## config.mk

```make
export PLATFORM = asap7
export DESIGN_NAME = idct8_stream
export DESIGN_NICKNAME = d
export VERILOG_FILES = /design/src/rtl/idct8_stream.sv
export SDC_FILE = /design/constraint.sdc
export NUM_CORES = 2
export LEC_CHECK = 0
export ABC_CLOCK_PERIOD_IN_PS = 4080
export BUFFER_PORTS_ARGS = -buffer_cell BUFx2_ASAP7_75t_R
export CAP_MARGIN = 20
export CORE_MARGIN = 2
export CORE_UTILIZATION = 55
export CORNER = TC
export CTS_BUF_LIST = BUFx4_ASAP7_75t_R BUFx8_ASAP7_75t_R
export CTS_CLUSTER_DIAMETER = 15
export CTS_CLUSTER_SIZE = 14
export DETAILED_ROUTE_END_ITERATION = 8
export GPL_ROUTABILITY_DRIVEN = 0
export PLACE_DENSITY = 0.79
export SYNTH_ARGS = -nofsm -noshare
export SYNTH_HDL_FRONTEND = slang
export SYNTH_SLANG_ARGS = --single-unit
```

## constraint.sdc

```tcl
# times in ps, capacitances in fF
create_clock -name clk -period 4080 [get_ports clk]
set_clock_uncertainty 5 [all_clocks]
set_input_delay 204 -clock clk [delete_from_list [all_inputs] [get_ports clk]]
set_output_delay 204 -clock clk [all_outputs]
set_load 0.5 [all_outputs]
```

## src/rtl/idct8_stream.sv

```systemverilog
// idct8_stream: serial 1-D 8-point inverse DCT.
// Eight coefficients X[0..7] enter one per beat. Four even and four odd MACs
// build the partial sums. A double-buffered output stage then emits
// x[0..7] through a sum/difference butterfly. The butterfly output is
// rounded, scaled and saturated to OUT_WIDTH bits.
module idct8_stream #(
   parameter int DATA_WIDTH = 10,
   parameter int COEF_WIDTH = 13,
   parameter int COEF_FRAC  = 12,
   parameter int OUT_WIDTH  = 9
) (
   input  logic                         clk,
   input  logic                         rst,
   input  logic signed [DATA_WIDTH-1:0] in_data,
   input  logic                         in_valid,
   output logic                         in_ready,
   output logic signed [OUT_WIDTH-1:0]  out_data,
   output logic                         out_valid,
   input  logic                         out_ready,
   output logic                         out_last
);

   localparam int ACC = DATA_WIDTH + COEF_WIDTH + 3;
   localparam int SW  = ACC + 1;
   localparam logic signed [SW-1:0] RND  = SW'(2 ** (COEF_FRAC - 1));
   localparam logic signed [SW-1:0] MAXV = SW'(2 ** (OUT_WIDTH - 1) - 1);
   localparam logic signed [SW-1:0] MINV = SW'(-(2 ** (OUT_WIDTH - 1)));

   logic [2:0]            kIdx;      // index of the next coefficient to accept
   logic [2:0]            nIdx;      // index of the sample being presented
   logic                  bufFull;
   logic signed [ACC-1:0] accE [4];
   logic signed [ACC-1:0] accO [4];
   logic signed [ACC-1:0] bufE [4];
   logic signed [ACC-1:0] bufO [4];
   logic signed [ACC-1:0] prod [4];
   logic                  inAccept;
   logic                  outXfer;
   logic [1:0]            pair;
   logic signed [SW-1:0]  sumV;
   logic signed [SW-1:0]  scaled;

   // Cosine ROM entry M[n][k] = round(2^12 * C(k)/2 * cos((2n+1)k*pi/16)).
   // The angle index (2n+1)k is folded mod 32 into the first quadrant.
   // The sign is tracked while folding.
   function automatic logic signed [COEF_WIDTH-1:0] romCoef(input logic [1:0] n,
                                                            input logic [2:0] k);
      logic [4:0] m;
      logic       neg;
      int         mag;
      m   = 5'({n, 1'b1}) * 5'(k);
      neg = 1'b0;
      if (m > 5'd16) m = 5'd0 - m;
      if (m > 5'd8) begin
         neg = 1'b1;
         m   = 5'd16 - m;
      end
      case (m)
         5'd1:    mag = 2009;
         5'd2:    mag = 1892;
         5'd3:    mag = 1703;
         5'd4:    mag = 1448;
         5'd5:    mag = 1138;
         5'd6:    mag = 784;
         5'd7:    mag = 400;
         default: mag = 0;
      endcase
      if (k == 3'd0) mag = 1448;
      return COEF_WIDTH'(neg ? -mag : mag);
   endfunction

   // Handshake rules:
   // - Input side: a beat is taken when in_valid & in_ready.
   // - Output side: a sample moves when out_valid & out_ready.
   // - While out_valid is high and out_ready is low, out_data, out_valid and
   //   out_last hold their values.
   // - Beat 7 can only load the output buffer in two cases: the buffer is
   //   empty, or x7 of the previous block leaves in the same cycle.
   assign inAccept  = in_valid & in_ready;
   assign outXfer   = out_valid & out_ready;
   assign out_valid = bufFull;
   assign out_last  = bufFull & (nIdx == 3'd7);
   assign in_ready  = (kIdx != 3'd7) | ~bufFull | (outXfer & out_last);

   // Products of the current coefficient with the four ROM rows for this k
   always_comb begin
      for (int n = 0; n < 4; n++) begin
         prod[n] = ACC'(romCoef(2'(n), kIdx)) * ACC'(in_data);
      end
   end

   // Beat/sample counters and buffer occupancy; a block load wins over a drain
   always_ff @(posedge clk) begin
      if (rst) begin
         kIdx    <= 3'd0;
         nIdx    <= 3'd0;
         bufFull <= 1'b0;
      end else begin
         if (inAccept) kIdx <= kIdx + 3'd1;
         if (inAccept && kIdx == 3'd7) begin
            bufFull <= 1'b1;
            nIdx    <= 3'd0;
         end else if (outXfer) begin
            nIdx <= nIdx + 3'd1;
            if (out_last) bufFull <= 1'b0;
         end
      end
   end

   // Even/odd MAC accumulation; the block's last beat also snapshots the sums
   always_ff @(posedge clk) begin
      if (inAccept) begin
         for (int n = 0; n < 4; n++) begin
            if (!kIdx[0]) accE[n] <= (kIdx == 3'd0) ? prod[n] : accE[n] + prod[n];
            else          accO[n] <= (kIdx == 3'd1) ? prod[n] : accO[n] + prod[n];
         end
         if (kIdx == 3'd7) begin
            for (int n = 0; n < 4; n++) begin
               bufE[n] <= accE[n];
               bufO[n] <= accO[n] + prod[n];
            end
         end
      end
   end

   // Output butterfly: x[n] = e+o for n<4, x[7-n] = e-o; round, shift, saturate
   always_comb begin
      pair     = nIdx[2] ? ~nIdx[1:0] : nIdx[1:0];
      sumV     = nIdx[2] ? SW'(bufE[pair]) - SW'(bufO[pair])
                         : SW'(bufE[pair]) + SW'(bufO[pair]);
      scaled   = (sumV + RND) >>> COEF_FRAC;
      out_data = '0;
      if (bufFull) begin
         if (scaled > MAXV)      out_data = MAXV[OUT_WIDTH-1:0];
         else if (scaled < MINV) out_data = MINV[OUT_WIDTH-1:0];
         else                    out_data = scaled[OUT_WIDTH-1:0];
      end
   end

endmodule

```

Word-level counts from Yosys, hierarchy flattened. Memories as Yosys holds them, arrays and structs flattened. Index checks and enable logic that the tools add are counted.

Add/sub/neg operators: 24. Multipliers: 7. Order comparisons: 9. Equal/unequal tests: 32. Muxes and demuxes: 48. Bitwise gates (word level): 8. Reductions and logical operators: 6.

Operators by type and width (number): case mux 11 bit (7 select lines) (4); adder 26 x 23 -> 26 bit (8); 2-to-1 mux 26 bit (8); multiplier 13 x 10 -> 23 bit (4); == test 5 x 3 -> 1 bit (second input constant) (16); 2-to-1 mux 13 bit (4); negator 13 bit (4); 2-to-1 mux 11 bit (4); == test 5 x 2 -> 1 bit (second input constant) (8); 2-to-1 mux 5 bit (7); adder 26 x 26 -> 27 bit (1); adder 27 x 13 -> 27 bit (second input constant) (1); 2-to-1 mux 27 bit (1); 2-to-1 mux 9 bit (3); subtractor 26 x 26 -> 27 bit (1); == test 5 x 1 -> 1 bit (second input constant) (4); 2-to-1 mux 1 bit (16); greater-than comparator 15 x 9 -> 1 bit (second input constant) (1); greater-than comparator 5 x 4 -> 1 bit (second input constant) (3); greater-than comparator 5 bit (second input constant) (3); less-than comparator 15 x 9 -> 1 bit (second input constant) (1); subtractor 1 x 5 -> 5 bit (first input constant) (3); subtractor 5 bit (first input constant) (3); multiplier 3 x 3 -> 5 bit (first input constant) (2); other kinds (17) (24).

Register bits: 7. Memory bits (writable): 416. Input bits: 14. Output and inout bits: 12. Word-level logic and storage cells: 141. Memories: 4.

Memories: accE (words 4, width 26, read ports 4, clocked after memory_dff 0, wr ports 4, line 32) `logic signed [ACC-1:0] accE [4];`; accO (words 4, width 26, read ports 4, clocked after memory_dff 0, wr ports 4, line 33) `logic signed [ACC-1:0] accO [4];`; bufE (words 4, width 26, read ports 1, clocked after memory_dff 0, wr ports 4, line 34) `logic signed [ACC-1:0] bufE [4];`; bufO (words 4, width 26, read ports 1, clocked after memory_dff 0, wr ports 4, line 35) `logic signed [ACC-1:0] bufO [4];`.

Logic depth before layout (Yosys ltp).
Depth after elaboration: 13. Gate-level depth with buffers: 39. Mapped depth without buffers: 33.

Worst setup path before layout. OpenSTA, ideal clock, no wires.

Kind: input -> register. From: input in_data[1]. To: memory bufO[1][24] (netlist bit). Setup time: 20.0 ps. Arrival time: 1549.4 ps. Required time: 4055.0 ps. Setup slack: 2505.6 ps. Stages: 34. Path buffers: 7. Cells stage by stage: BUFx2 > BUFx2 > BUFx3 > BUFx2 > BUFx2 > BUFx2 > BUFx2 > AND3x1 > FAx1 > INVx1 > FAx1 > XOR2x2 > FAx1 > INVx1 > FAx1 > INVx1 > FAx1 > INVx1 > FAx1 > FAx1 > INVx1 > MAJx2 > MAJx2 > MAJx2 > OA222x2 > OA21x2 > OA31x2 > OA222x2 > MAJx2 > MAJx2 > OR3x1 > AND2x2 > XOR2x2 > AO21x1.

RTL lines: start, declared (line 14) `input logic signed [DATA_WIDTH-1:0] in_data,`; end, declared (line 35).

==> impl_metrics.tcl <==
set metrics [dict create \
    multi_input_area_um2 580.3 \
    ys_seq_area_share_pct 15.94 \
    vias 61769 \
    clockRootBuffer "BUFx8" \
    grt_max_degree 129 \
    initial_core_util_pct 55.50 \
    rr_endpoint "bufO[0][25]" \
    cp-startpoint "in_data[1]" \
    slew_viol_final 0 \
    critPathMaxFanout 29 \
    drv_cap 0 \
    cp.required_ps 4143 \
    ant_nets 0 \
    start_kind "input pin" \
    syn-instance-count 6637 \
    finalHoldViolCount 0 \
    insertion_delay_ps 90 \
    post-cts-setup-buffers 0 \
    grt_usage_pct 13.90 \
    diodes 0 \
    die_h_um 41.51 \
    synth_nets 6986 \
    dr.first_iter.drc_count 2258 \
    cpLargestDelayFamily "adder cells" \
    cts_resized 0 \
    ys_types 55 \
    yosysTopAreaCellShare_pct 15.94 \
    hold_ws_ps 47.15 \
    syn_to_final_growth_pct -1.699 \
    drt-vias-per-instance 9.372 \
    hold_end "bufE[1][11]" \
    synth_seq_cells 423 \
    fin_setup_tns_ps 0 \
    synth_top_cell_by_area "DFFHQNx1" \
    cp-end-kind "flop" \
    dp_hpwl_um 15170 \
    fin_area_um2 760.7 \
    regArea_um2 123.4 \
    yosysWarnings 1 \
    yosysMostFrequentCell "INVx1" \
    r2r_slack_ps 2502 \
    drive_above_1_share_pct 34.84 \
    async_flop_share_pct 0 \
    arrival_ps 1678 \
    hp-start "bufE[1][11]" \
    hold_class "flop to flop" \
    slowest_delay_ps 134 \
    critPathKind "input pin to flop" \
    period_share_pct 39.58 \
    r2r_cells 30 \
    worst_pin_slew_ps 271.2 \
    max_freq_mhz 619.2 \
    placed_cell_area_um2 752.7 \
    portBuffers 25 \
    fillers 6935 \
    rows 138 \
    grt.overflow.total 0 \
    post-route-min-period_ps 1615 \
    first_global_vias 53538 \
    clock_path_buffers 3 \
    die_area_um2 1723 \
    netlist_area_um2 773.9 \
    synthTopCellsByCount "INVx1 (696), AO21x1 (587), AND2x2 (505)" \
    wirelength_um 20860 \
    slew_headroom_pct 15.26 \
    slowest_stage "FAx1" \
    cts-hold-fix-buffers 0 \
    cts_tree "done" \
    status "complete, no violations" \
    synth_area_per_cell_um2 0.1166 \
    core_area_um2 1394 \
    finalSetupViolations 0 \
    cts_buffers 36 \
    pin_count 26 \
    htreeDepth 2 \
    reg2reg_from "kIdx[1]" \
    final_nets 6581 \
    die_w_um 41.51 \
    clk_pin_slew_ps 22 \
    rsz0062_at_grt "no" \
    firstDrtPassIters 5 \
    cp_num_buf_inv 7 \
    hold_path_depth 1 \
    wl_per_cell_um 3.165 \
    synth-main-ff-cell "DFFHQNx1" \
    numClockSinks 423 \
    drc 0 \
    grt_pass1_wl_um 30500 \
    synth_area_leaders "DFFHQNx1 (16%), FAx1 (8.8%), XNOR2x2 (7.3%), AO21x1 (6.6%), AND2x2 (5.7%)" \
]
-- sequential cells by signal, summed over array words and instances (netlist names) --
signal	flops
accO	104
bufO	104
nIdx	3
accE	104
out_valid	1
kIdx	3
bufE	104
-- per-stage QoR --
stage / cells / setup WS [ps] / utilization, %
floorplan: 6637 / 2506 / -
global placement: 6540 / 2425 / 53.98
detailed placement: 6540 / 2405 / 53.98
CTS: 6591 / 2497 / 54.56
global route: 6591 / 2432 / 54.56
finish: 6591 / 2465 / 54.56
-- final cells by class --
class | instances | area share (%)
inverters | 701 | 4.065
clock buffers | 48 | 0.9890
flip-flops and latches | 423 | 16.23
multi-input cells | 4985 | 76.28
clock inverters | 3 | 0.06325
repair buffers | 85 | 1.052
well taps | 346 | 1.326
-- logic make-up after synthesis --
group                      count (synthesis)  synth area share [%]
adders and majority gates                500                 11.63
AOI/OAI and AO/OA                       2089                 30.96
buffers and inverters                   1229                 9.081
xor gates and xnor gates                 485                 10.07
DFF                                      423                 15.94
and+or+nand+nor                         1911                 22.32
-- placed cells by master (no fill, tap or decap), types with 182 or more instances in the layout --
master	count
INVx1	693
AND2x2	505
OA21x2	383
AO21x1	587
AND3x1	250
OR3x1	187
NAND2x1	373
AOI21x1	198
OA211x2	182
NOR2x1	233
XNOR2x2	352
AO32x1	189
DFFHQNx1	419
FAx1	335
-- per-layer routing --
layer  vias up  wire, um  GRT usage [%]
M7           -        21         0.1254
M6           4        27        0.01059
M5          33       920          3.775
M4         639      3692          4.561
M3        6170      9832          27.50
M2       33535      6365          31.94
M1       21388         -              -
-- worst reg2reg max path: cells and delay by family (launching register included) --
family	cells	stage delay [ps]
DFF	1	115
AOI/OAI and AO/OA	4	99
adders and majority gates	13	719
xor gates and xnor gates	3	154
and+or+nand+nor	5	270
buffers and inverters	5	196
-- how the worst max path moves through the flow --
stage / end / cells past startpoint / slack, ps
2_1_floorplan: bufO[1][24] / 34 / 2506
3_3_place_gp: accO[0][21] / 33 / 2425
3_5_place_dp: bufO[0][25] / 33 / 2405
4_1_cts: bufO[0][25] / 33 / 2497
5_1_grt: bufO[0][25] / 33 / 2432
6_report: bufO[0][25] / 33 / 2465
Power is left out: the tool's default activity adds up to more than one toggle a clock period on the data nets, which glitch-free logic cannot reach.
